`config.mk`:
```
export PLATFORM = ihp-sg13g2
export DESIGN_NAME = uart8_echo_responder_flat
export DESIGN_NICKNAME = d
export VERILOG_FILES = /design/src/rtl/uart8_pkg.sv /design/src/rtl/uart8_echo_responder_if.sv /design/src/rtl/uart8_sync_fifo.sv /design/src/rtl/uart8_echo_responder.sv /design/src/flat_wrapper.sv
export SDC_FILE = /design/constraint.sdc
export NUM_CORES = 1
export LEC_CHECK = 0
export BUFFER_PORTS_ARGS = -buffer_cell sg13g2_buf_2
export CORE_MARGIN = 20
export CORE_UTILIZATION = 30
export CTS_CLUSTER_SIZE = 8
export DETAILED_ROUTE_END_ITERATION = 10
export PLACE_DENSITY = 0.51
export REMOVE_ABC_BUFFERS = 1
export SYNTH_ARGS = -nofsm -noshare
export SYNTH_HDL_FRONTEND = slang
export SYNTH_SLANG_ARGS = --single-unit
```
`constraint.sdc`:
```
create_clock -name clk -period 1.7 [get_ports clk]
set_input_delay 0.085 -clock clk [delete_from_list [all_inputs] [get_ports clk]]
set_output_delay 0.085 -clock clk [all_outputs]
set_load 0.01 [all_outputs]
```
`src/rtl/uart8_pkg.sv`:
```
// rtl/uart8_pkg.sv - shared types and constants for the Uart8 echo responder
package uart8_pkg;

    localparam int BYTE_W = 8;

    typedef enum logic [1:0] {
        IDLE  = 2'd0,
        START = 2'd1,
        SEND  = 2'd2
    } resp_state_t;

    function automatic int count_w(input int depth);
        return $clog2(depth) + 1;
    endfunction

endpackage

```
`src/rtl/uart8_echo_responder_if.sv`:
```
// rtl/uart8_echo_responder_if.sv - handshake bundle between the responder and its Uart8
interface uart8_echo_responder_if;
    import uart8_pkg::*;

    logic              uartEn;
    logic              rxDone;
    logic              rxErr;
    logic [BYTE_W-1:0] rxByte;
    logic              txBusy;
    logic              txDone;
    logic              txStart;
    logic [BYTE_W-1:0] txByte;

    modport master (
        output uartEn, txStart, txByte,
        input  rxDone, rxErr, rxByte, txBusy, txDone
    );

    modport slave (
        input  uartEn, txStart, txByte,
        output rxDone, rxErr, rxByte, txBusy, txDone
    );

endinterface

```
`src/rtl/uart8_sync_fifo.sv`:
```
// rtl/uart8_sync_fifo.sv - single-clock FIFO with push-to-head for retried entries
module uart8_sync_fifo
    import uart8_pkg::*;
#(
    parameter int DEPTH = 8,
    parameter int WIDTH = 8,
    localparam int AW = $clog2(DEPTH),
    localparam int CW = count_w(DEPTH)
) (
    input  logic             clk,
    input  logic             rstN,
    input  logic             flush,
    input  logic             push,
    input  logic [WIDTH-1:0] push_data,
    input  logic             pop,
    input  logic             unpop,
    input  logic [WIDTH-1:0] unpop_data,
    output logic [WIDTH-1:0] head,
    output logic [CW-1:0]    count,
    output logic             full,
    output logic             empty
);

    logic [WIDTH-1:0] mem [DEPTH];
    logic [AW-1:0]    rd_ptr;
    logic [AW-1:0]    wr_ptr;
    logic [AW-1:0]    rd_prev;

    // Caller guarantees pop and unpop are exclusive and that space exists.
    assign rd_prev = rd_ptr - 1'b1;
    assign head    = mem[rd_ptr];
    assign full    = (count == CW'(DEPTH));
    assign empty   = (count == '0);

    always_ff @(posedge clk) begin
        if (!rstN || flush) begin
            rd_ptr <= '0;
            wr_ptr <= '0;
            count  <= '0;
        end else begin
            if (push) begin
                wr_ptr <= wr_ptr + 1'b1;
            end
            if (unpop) begin
                rd_ptr <= rd_prev;
            end else if (pop) begin
                rd_ptr <= rd_ptr + 1'b1;
            end
            count <= count + CW'(push) + CW'(unpop) - CW'(pop);
        end
    end

    always_ff @(posedge clk) begin
        if (push) begin
            mem[wr_ptr] <= push_data;
        end
        if (unpop) begin
            mem[rd_prev] <= unpop_data;
        end
    end

endmodule

```
`src/rtl/uart8_echo_responder.sv`:
```
// rtl/uart8_echo_responder.sv - queues every received Uart8 byte and transmits it back in order
module uart8_echo_responder
    import uart8_pkg::*;
#(
    parameter int DEPTH         = 8,
    parameter bit DROP_ON_ERR   = 1'b1,
    parameter int START_TIMEOUT = 4095
) (
    input  logic                      clk,
    input  logic                      rstN,
    input  logic                      enable,
    uart8_echo_responder_if.master    uart,
    output logic [count_w(DEPTH)-1:0] fifoCount,
    output logic                      overflow,
    input  logic                      clrOverflow,
    output logic [7:0]                errCount
);

    localparam int CW = count_w(DEPTH);
    localparam int TW = $clog2(START_TIMEOUT + 1);

    resp_state_t       state;
    resp_state_t       state_next;
    logic              rx_q;
    logic              tx_q;
    logic              rx_evt;
    logic              tx_evt;
    logic              rx_ok;
    logic              want_push;
    logic              push_acc;
    logic              pop;
    logic              unpop;
    logic              unpop_acc;
    logic              drop;
    logic [TW-1:0]     timer;
    logic [BYTE_W-1:0] head;
    logic              full;
    logic              empty;
    logic [CW:0]       used_after;

    assign rx_evt    = uart.rxDone & ~rx_q;
    assign tx_evt    = uart.txDone & ~tx_q;
    assign rx_ok     = rx_evt & uart.uartEn & enable;
    assign want_push = rx_ok & (~uart.rxErr | ~DROP_ON_ERR);

    // A retried byte owns the head slot ahead of any same-cycle arrival.
    assign unpop_acc  = unpop & ~full;
    assign used_after = {1'b0, fifoCount} + (CW+1)'(unpop_acc) - (CW+1)'(pop);
    assign push_acc   = want_push & (used_after < (CW+1)'(DEPTH));
    assign drop       = enable & ((want_push & ~push_acc) | (unpop & ~unpop_acc));

    assign uart.txStart = (state == START);

    always_comb begin
        state_next = state;
        pop        = 1'b0;
        unpop      = 1'b0;
        case (state)
            IDLE: begin
                if (uart.uartEn && !empty && !uart.txBusy) begin
                    state_next = START;
                    pop        = 1'b1;
                end
            end
            START: begin
                if (uart.txBusy) begin
                    state_next = SEND;
                end else if (timer == TW'(START_TIMEOUT - 1)) begin
                    state_next = IDLE;
                    unpop      = 1'b1;
                end
            end
            SEND: begin
                if (tx_evt) begin
                    state_next = IDLE;
                end
            end
            default: state_next = IDLE;
        endcase
    end

    always_ff @(posedge clk) begin
        if (!rstN) begin
            state       <= IDLE;
            rx_q        <= 1'b0;
            tx_q        <= 1'b0;
            timer       <= '0;
            uart.uartEn <= 1'b0;
            uart.txByte <= '0;
            overflow    <= 1'b0;
            errCount    <= '0;
        end else begin
            rx_q        <= uart.rxDone;
            tx_q        <= uart.txDone;
            uart.uartEn <= enable;
            if (!enable) begin
                state <= IDLE;
                timer <= '0;
            end else begin
                state <= state_next;
                timer <= (state == START && state_next == START) ? timer + 1'b1 : '0;
                if (pop) begin
                    uart.txByte <= head;
                end
            end
            if (clrOverflow) begin
                overflow <= 1'b0;
            end else if (drop) begin
                overflow <= 1'b1;
            end
            if (rx_ok && uart.rxErr && errCount != 8'hFF) begin
                errCount <= errCount + 1'b1;
            end
        end
    end

    uart8_sync_fifo #(
        .DEPTH (DEPTH),
        .WIDTH (BYTE_W)
    ) u_fifo (
        .clk        (clk),
        .rstN       (rstN),
        .flush      (~enable),
        .push       (push_acc),
        .push_data  (uart.rxByte),
        .pop        (pop),
        .unpop      (unpop_acc),
        .unpop_data (uart.txByte),
        .head       (head),
        .count      (fifoCount),
        .full       (full),
        .empty      (empty)
    );

endmodule

```
`src/flat_wrapper.sv`:
```
// flat-port wrapper written by rule: the top's interface ports become plain ports
module uart8_echo_responder_flat import uart8_pkg::*;
#(
    parameter int DEPTH         = 8,
    parameter bit DROP_ON_ERR   = 1'b1,
    parameter int START_TIMEOUT = 4095
)
  (clk, rstN, enable, fifoCount, overflow, clrOverflow, errCount, uart_uartEn, uart_txStart, uart_txByte, uart_rxDone, uart_rxErr, uart_rxByte, uart_txBusy, uart_txDone);
  uart8_echo_responder_if uart_i ();
  input  logic clk;
  input  logic rstN;
  input  logic enable;
  output logic [count_w(DEPTH)-1:0] fifoCount;
  output logic overflow;
  input  logic clrOverflow;
  output logic [7:0] errCount;
  output wire logic [$bits(uart_i.uartEn)-1:0] uart_uartEn;
  output wire logic [$bits(uart_i.txStart)-1:0] uart_txStart;
  output wire logic [$bits(uart_i.txByte)-1:0] uart_txByte;
  input wire logic [$bits(uart_i.rxDone)-1:0] uart_rxDone;
  input wire logic [$bits(uart_i.rxErr)-1:0] uart_rxErr;
  input wire logic [$bits(uart_i.rxByte)-1:0] uart_rxByte;
  input wire logic [$bits(uart_i.txBusy)-1:0] uart_txBusy;
  input wire logic [$bits(uart_i.txDone)-1:0] uart_txDone;
  assign uart_uartEn = uart_i.uartEn;
  assign uart_txStart = uart_i.txStart;
  assign uart_txByte = uart_i.txByte;
  assign uart_i.rxDone = uart_rxDone;
  assign uart_i.rxErr = uart_rxErr;
  assign uart_i.rxByte = uart_rxByte;
  assign uart_i.txBusy = uart_txBusy;
  assign uart_i.txDone = uart_txDone;
  uart8_echo_responder #(.DEPTH(DEPTH), .DROP_ON_ERR(DROP_ON_ERR), .START_TIMEOUT(START_TIMEOUT)) u_core (.clk(clk), .rstN(rstN), .enable(enable), .uart(uart_i), .fifoCount(fifoCount), .overflow(overflow), .clrOverflow(clrOverflow), .errCount(errCount));
endmodule
```
==> results.md, run 1 <==
- Most common cell on crit path: buf_2
- Seq/Total Area, Yosys: 47.6%
- # clock sinks: ~110
- Hold Crit Class: in -> reg
- CP bufs+invs: 4
- MaxCap Viol Count: 0
- Clock root cell: buf_8
- Share of cells above drive strength 1: between 10% and 20%
- # rows: 50
- Pwr Density: about 450 nW/µm²
- DRT iter0 DRCs: 174
- Clock Path Buffers: 2
- Number of global-route vias before repair: 4642
- Largest net degree at the start of global routing: 17
- Number of diodes: 0
- CTS clock-pin slew for the worst setup and hold paths: 0.03 ns
- Total CTS buffers: 17
- CP arrival: 1.76 ns
- Clock Latency Late Sink: 0.30 ns
- Die width: 233 µm
- Xor/xnor share of the synthesized area: 3.00%
- Initial antenna violation count: 0
- Syn Area/Cell: 20.2 µm²
- Min Hold Slack: 0.0230 ns
- Crit path max fanout: 7
- CP Capture Type: flip-flop
- Synth Instances: 550
- Synth Flop Type: dfrbpq_1
- Mux contribution to synthesized area: between 20% and 30%
- Startpoint Class: primary input
- Crit-path max cell delay: 0.36 ns
- Area post-placement: 12300 µm²
- Core Region: 36300 µm²
- CTS tree: done
- Fin crit share: 93.4%
- VDD IR max: 4.97 mV
- H-Tree Depth: 4
- Lkg Pwr: about 1500 nW
- Failing checks: max-fanout violations
- Worst endpoint required time: 1.88 ns
- Post-synthesis compound-gate area fraction: under 10%
- Cell variety after synth: 34
- P&R area growth vs syn: 18.4%
- Final setup skew: 0.00422 ns
- Placement Setup Slack: -0.158 ns
- Die Span Y: about 230 µm
- Initial DRT Pass Iterations: 4
- Drt wl/cell: 29.6 µm
- Global placer's final weighted congestion: 0.466
- Routed Antenna Nets: 0
- Starting density of the core: 30.6%
- N_taps: 0
- Post-synthesis simple-gate area fraction: 12.9%
- Post-Syn Area: between 10000 and 15000 µm²
- Max-fanout violation count: 1
- Yosys warning total: 1
- Slew headroom: 86.3%
- Total Wirelength: between 20 and 25 mm
- Pins Over Slew Limit: 0
- Buffers on Ports: 38
- Fin crit period: ~1.6 ns
- DRC Markers: 0
- CP max stage cell: dlygate4sd3_1
- Die area: about 54000 µm²
- Post-route worst setup slack: 0.112 ns
- Worst-Margin Slew: 0.343 ns
- Commonest cells after routing, fill and taps aside: mux2_1, dfrbpq_1, tiehi
- CP cell instances: dlygate4sd3_1, buf_2, or2_1, nor4_2, buf_2, nand3_1, nor4_1, buf_4, mux2_1
- Largest family of logic cells by synthesized area: multiplexers
- Commonest non-fill, non-tap cell in the layout: mux2_1
- # IOs: 39
- Critical path type: in -> reg
- GRT Util Overall: 5.48%
- Flops & latches, synth: 108
- Crit path max-delay family: buffers and inverters
- Outcome: complete, but fails checks
- NumNets Final: 746
- Via density: between 5 and 6
- Post-DP HPWL: 16.0 mm
- # setup viols final: 0
- Design Area, Final: 13200 µm²
- Max Clk Rate: 630 MHz
- Hold Vio Cnt, Final: 0
- Via count: 4298
- First-pass GRT wire length: 33.5 mm
- Total grt overflow: 0
-- state kept, by name, summed over array words and instances (netlist names), 2 cells and up --
register	count
u_core.u_fifo.mem	64
u_core.timer	12
u_core.state	2
u_core.u_fifo.count	4
u_core.u_fifo.rd_ptr	3
u_core.errCount	8
u_core.u_fifo.wr_ptr	3
u_core.uart.txByte	8
-- cells by family after synthesis --
| logic type | after synthesis |
|---|---|
| XOR/XNOR | 23 |
| multiplexers | 153 |
| other | 1 |
| flip-flops | 108 |
| AO/OA/AOI/OAI | 37 |
| AND/OR/NAND/NOR | 156 |
| buffers and inverters | 72 |
-- worst reg2reg max path, stage delays in order, from the launching register on --
cell	delay, ns
dfrbpq_1	0.23
nand4_1	0.17
nor3_2	0.13
buf_2	0.15
nand3_1	0.18
nor4_1	0.19
buf_4	0.21
mux2_1	0.19
-- layout make-up --
class	count	area (µm²)
fill	2272	23100
sequential	108	5290
multi-input combinational	369	5220
timing repair buffer	112	1020
tie	108	784
clock buffer	17	749
inverter	14	76.2
clock inverter	4	21.8
-- power breakdown --
part           switching (mW)  internal (mW)
Sequential             0.0175           3.50
Combinational           0.103          0.119
Clock                   0.756           1.42
-- synth_stat cells (4+ instances only) --
cell / n / area, µm²
nor2_1: 40 / 290
nand2_1: 21 / 152
o21ai_1: 8 / 72.6
buf_2: 13 / 118
buf_1: 35 / 254
nor4_1: 4 / 43.5
inv_1: 14 / 76.2
dfrbpq_1: 108 / 5290
mux2_1: 137 / 2490
xnor2_1: 14 / 203
a21oi_1: 23 / 209
nand4_1: 13 / 142
and4_1: 6 / 87.1
mux4_1: 16 / 610
and2_1: 11 / 99.8
nand3_1: 24 / 218
nor3_1: 16 / 145
xor2_1: 9 / 131
buf_4: 9 / 131
-- path summary, 6_finish.rpt --
kind | startpoint | endpoint | slack (ns) | depth (start not counted)
worst min register to register | u_core.overflow | u_core.overflow | 0.29 | 2
worst min-delay path | enable | u_core.overflow | 0.02 | 3
worst max-delay path | uart_txBusy | u_core.u_fifo.mem[1][7] | 0.11 | 9
worst max register to register | u_core.timer[8] | u_core.u_fifo.mem[1][7] | 0.13 | 7
-- metrics by stage --
stage	TNS, ns	power, mW	utilization (%)	instances
finish	0	5.92	36.3	732
global route	-0.00298	6.07	36.3	732
CTS	0	5.95	36.2	731
detailed placement	-2.33	3.77	33.8	704
global placement	-1.39	3.76	33.8	704
floorplan	-0.657	3.70	-	599
-- layer usage --
metal   global-route usage, %  share of wire [%]  wire (µm)  up-vias
Metal1                      -                  -          -     2297
Metal2                   13.3                 55      11800     1940
Metal3                   8.86                 43       9370       57
Metal4                  0.249                2.1        451        4
Metal5                      0              0.055         12        -
-- what timing repair did --
action	in CTS	in global routing
endpoints found under the hold margin	4	0
hold buffers	4	0
setup buffers	2	1
pin swaps	2	2
endpoints found under the setup margin	20	52
resized for setup	1	6
(Power assumes the default switching activity.)
==> inputs of run 2 (changes only) <==
- CORE_UTILIZATION: 30 -> 40
- PLACE_DENSITY: 0.51 -> 0.62
==> results.md, run 2 (synthesis gave the netlist of run 1 again) <==
- Outcome: complete, but fails checks
- Failing checks: max-fanout violations
- Hold Crit Class: in -> reg
- MaxCap Viol Count: 0
- Die width: 207 µm
- DR top layer: Metal5
- Number of global-route vias before repair: 4568
- # IOs: 39
- GRT Util Overall: 6.84%
- Hold Vio Cnt, Final: 0
- Post-route worst setup slack: 0.105 ns
- Max Clk Rate: between 600 and 700 MHz
- R2R Path Start: u_core.u_fifo.count[3]
- Clock Path Buffers: 2
- Routed Antenna Nets: 0
- Die area: 42700 µm²
- CP Capture Type: flip-flop
- Metal3 wire length: 9.00 mm
- Via count: between 4000 and 5000
- WL Metal2: between 10 and 15 mm
- H-Tree Depth: 4
- DRT iter0 DRCs: ~230
- DR WL Metal4: 429 µm
- Core Region: 27000 µm²
- Clock Latency Late Sink: 0.30 ns
- Biggest register: u_core.u_fifo.mem
- P&R area growth vs syn: 19.2%
- Critical path launch point: u_core.u_fifo.count[3]
- Pwr Total: 5.90 mW
- Clock root cell: buf_8
- NumNets Final: between 700 and 800
- CP bufs+invs: 1
- Largest register FFs: 64
- Lkg Pwr: 936 nW
- Worst endpoint required time: 1.88 ns
- Die Span Y: 207 µm
- DRC Markers: 0
- Global placer's final weighted congestion: 0.462
- N_taps: 0
- Min Hold Slack: roughly 0.10 ns
- Crit-path max cell delay: 0.38 ns
- Fin crit period: 1.59 ns
- Total Wirelength: 21.3 mm
- CTS tree: done
- Crit path max-delay family: simple AND/OR/NAND/NOR gates
- # rows: 43
- Hold Path Origin: rstN
- Fin crit share: 93.8%
- Initial DRT Pass Iterations: 4
- Starting density of the core: 41.2%
- CP arrival: approximately 1.8 ns
- Fillers: 1517
- Worst-Margin Slew: 0.393 ns
- Commonest non-fill, non-tap cell in the layout: mux2_1
- TNS Setup: 0 ns
- Total grt overflow: 0
- First-pass GRT wire length: 32.3 mm
- Buffers on Ports: 38
- Util after Layout: roughly half
- Critical path type: reg -> reg
- Via density: 6.04
- Startpoint Class: flip-flop
- Initial antenna violation count: 0
- Number of diodes: 0
- Top flop regs: u_core.u_fifo.mem (64), u_core.timer (12)
- Placement Setup Slack: 0.0355 ns
- CTS clock-pin slew for the worst setup and hold paths: 0.03 ns
- Slew headroom: 84.3%
- VDD IR max: 7.63 mV
- Drt wl/cell: 28.8 µm
- Share of cells above drive strength 1: 11.6%
- Commonest cells after routing, fill and taps aside: mux2_1, dfrbpq_1, tiehi
- Crit path max fanout: 5
- Post-DP HPWL: 15.9 mm
- Total CTS buffers: 17
- Final setup skew: between 0.005 and 0.006 ns
- # clock sinks: ~110
- # setup viols final: 0
- Max-fanout violation count: 1
- Pins Over Slew Limit: 0
- Largest net degree at the start of global routing: 17
- Pwr Density: 445 nW/µm²
- CP cell instances: nor2b_2, nand4_1, a21oi_2, nand4_1, buf_8, mux2_1, mux2_1
- CP max stage cell: nand4_1
[run 2: cell count changes in the layout (fill, tap and decap cells not counted), sizes merged]
cell | before | now
buf | 125 | 132
[run 2: through the flow]
| stage | std cells | instance area (µm²) |
|---|---|---|
| floorplan | 599 | 11400 |
| global placement | 708 | 12300 |
| detailed placement | 708 | 12300 |
| CTS | 733 | 13100 |
| global route | 739 | 13300 |
| finish | 739 | 13300 |
[run 2: final timing paths]
| check | end | slack [ns] | cells past startpoint |
|---|---|---|---|
| setup / recovery | u_core.u_fifo.mem[5][6] | 0.11 | 7 |
| hold / removal | u_core.u_fifo.count[1] | 0.10 | 3 |
| setup reg to reg | u_core.u_fifo.mem[5][6] | 0.11 | 7 |
| hold reg to reg | u_core.overflow | 0.29 | 2 |
[run 2: worst min-delay path, cell delays in order]
cell and delay, ns:
buf_2 0.06, nand2_1 0.15, a21oi_1 0.06
[run 2: final cells by class]
class,count,area [µm²],share of cell area (%)
timing repair buffer,119,1100,8.34
clock inverter,4,21.8,0.164
inverter,14,76.2,0.575
clock buffer,17,749,5.66
tie,108,784,5.92
sequential,108,5290,39.9
multi-input combinational,369,5220,39.4
[run 2: power breakdown]
part / total [mW] / switching [mW] / internal, mW
Combinational: 0.223 / 0.103 / 0.119
Sequential: 3.52 / 0.0169 / 3.50
Clock: 2.15 / 0.736 / 1.42
[run 2: routing by layer]
layer	up-vias	track usage, %
Metal1	2308	-
Metal2	2057	17.6
Metal3	95	10.5
Metal4	2	0.0947
Metal5	-	0
[run 2: what timing repair did]
action | 4_1_cts | 5_1_grt
endpoints found under the hold margin | 4 | 0
gates resized for setup | 0 | 11
setup endpoints to repair | 0 | 54
setup buffers | 0 | 6
hold buffers | 4 | 0
==> inputs of run 3 (changes only) <==
- CORE_UTILIZATION: 40 -> 55
- PLACE_DENSITY: 0.62 -> 0.8
==> results.md, run 3 (synthesis gave the netlist of run 1 again) <==
- Outcome: complete, but fails checks
- Failing checks: max-fanout violations
- First-pass GRT wire length: 32.1 mm
- Fillers: ~840
- Util after Layout: between 60% and 70%
- CP arrival: ~1.8 ns
- Via count: 4489
- TNS Setup: 0 ns
- MaxCap Viol Count: 0
- Final setup skew: 0.00934 ns
- WL Metal2: 11.5 mm
- CP cell instances: dlygate4sd3_1, buf_2, or2_1, nor4_2, buf_2, nand3_1, buf_4, nor2_1, nand3_1, buf_2, mux2_1
- H-Tree Depth: 4
- GRT Util Overall: 8.50%
- Max Clk Rate: just over 600 MHz
- CP max stage cell: dlygate4sd3_1
- Buffers on Ports: 38
- CTS clock-pin slew for the worst setup and hold paths: 0.03 ns
- Metal3 wire length: 8.53 mm
- Commonest cells after routing, fill and taps aside: mux2_1, dfrbpq_1, tiehi
- Unrepaired setup endpoints after global routing: false
- Clock root cell: buf_8
- Post-DP HPWL: 15.2 mm
- DR WL Metal4: 757 µm
- Hold Vio Cnt, Final: 0
- Largest register FFs: 64
- NumNets Final: 755
- Worst-Margin Slew: 0.330 ns
- Clock Path Buffers: 2
- Share of cells above drive strength 1: 11.5%
- Critical path type: in -> reg
- Hold Crit Class: in -> reg
- Number of global-route vias before repair: 4547
- Total CTS buffers: 17
- Lkg Pwr: 467 nW
- Global placer's final weighted congestion: 0.478
- CTS tree: done
- CP Capture Type: flip-flop
- Number of diodes: 0
- N_taps: 0
- Slew headroom: 86.8%
- Commonest non-fill, non-tap cell in the layout: mux2_1
- Clock Latency Late Sink: 0.30 ns
- Fin crit period: 1.62 ns
- Core Region: 19300 µm²
- Initial antenna violation count: 0
- Pwr Density: 444 nW/µm²
- P&R area growth vs syn: 19.1%
- Initial DRT Pass Iterations: 4
- Pins Over Slew Limit: 0
- Starting density of the core: 57.7%
- Biggest register: u_core.u_fifo.mem
- # rows: 36
- Total grt overflow: 0
- Total Wirelength: between 20 and 25 mm
- # clock sinks: 108
- Worst endpoint required time: 1.88 ns
- DRC Markers: 0
- Startpoint Class: primary input
- Routed Antenna Nets: 0
- Max-fanout violation count: 1
- Drt wl/cell: 28.1 µm
- Top flop regs: u_core.u_fifo.mem (64), u_core.timer (12)
- # IOs: 39
- Crit-path max cell delay: 0.36 ns
- Largest net degree at the start of global routing: 17
- Fin crit share: 95.3%
- Die width: around 180 µm
- DRT iter0 DRCs: slightly above 300
- Crit path max fanout: 5
- # setup viols final: 0
- Die area: 33200 µm²
- Die Span Y: 182 µm
- Most common cell on crit path: buf_2
- Via density: roughly 6.1
- VDD IR max: 6.72 mV
run 3: path summary, 6_finish.rpt:
check	endpoint	slack [ns]	from	cells after the start
worst max-delay path	u_core.u_fifo.mem[4][4]	0.08	uart_txBusy	11
worst max register to register	u_core.u_fifo.mem[4][4]	0.10	u_core.state[1]	9
worst min register to register	u_core.overflow	0.30	u_core.overflow	2
worst min-delay path	u_core.overflow	0.03	enable	3
run 3: where the power goes:
| group | internal [mW] | total [mW] | switching (mW) |
|---|---|---|---|
| clock network | 1.42 | 2.13 | 0.715 |
| registers | 3.50 | 3.52 | 0.0172 |
| logic | 0.119 | 0.224 | 0.105 |
run 3: area by class of cell:
type	count	area (µm²)	share of cell area, %
flip-flops and latches	108	5290	39.9
multi-input cells	369	5220	39.4
repair buffers	121	1100	8.34
tie cells	108	784	5.92
clock buffers	17	749	5.66
inverters	14	76.2	0.575
clock inverters	4	21.8	0.164
run 3: repair_timing:
| item | in CTS | in global routing |
|---|---|---|
| setup buffers | 4 | 7 |
| hold buffers | 4 | 0 |
| gates resized for setup | 0 | 10 |
| setup endpoints to repair | 27 | 44 |
| endpoints found under the hold margin | 4 | 0 |
| pin swaps | 3 | 2 |
run 3: metal layers:
layer	up-vias	part of all wire (%)	GRT usage, %
Metal1	2310	-	-
Metal2	2033	55	22.8
Metal3	144	41	12.4
Metal4	2	3.6	0
Metal5	-	0.043	0
run 3: stage by stage:
step,cell area [µm²],hold slack (ns),power (mW),worst slack (ns),std cells
after global routing,13200,0.0252,6.01,0.000516,741
final,13200,0.0319,5.87,0.0797,741
after CTS,13200,0.0268,5.90,0.0000822,734
after detailed placement,12300,0.217,3.76,-0.115,705
after global placement,12300,0.207,3.75,-0.0430,705
after floorplan,11400,0.143,3.70,-0.0468,599
run 3: worst max-delay path: cells and delay by family:
kind / cells / cell delay (ns)
mux: 1 / 0.15
simple gates: 5 / 0.69
buf+inv: 5 / 0.88
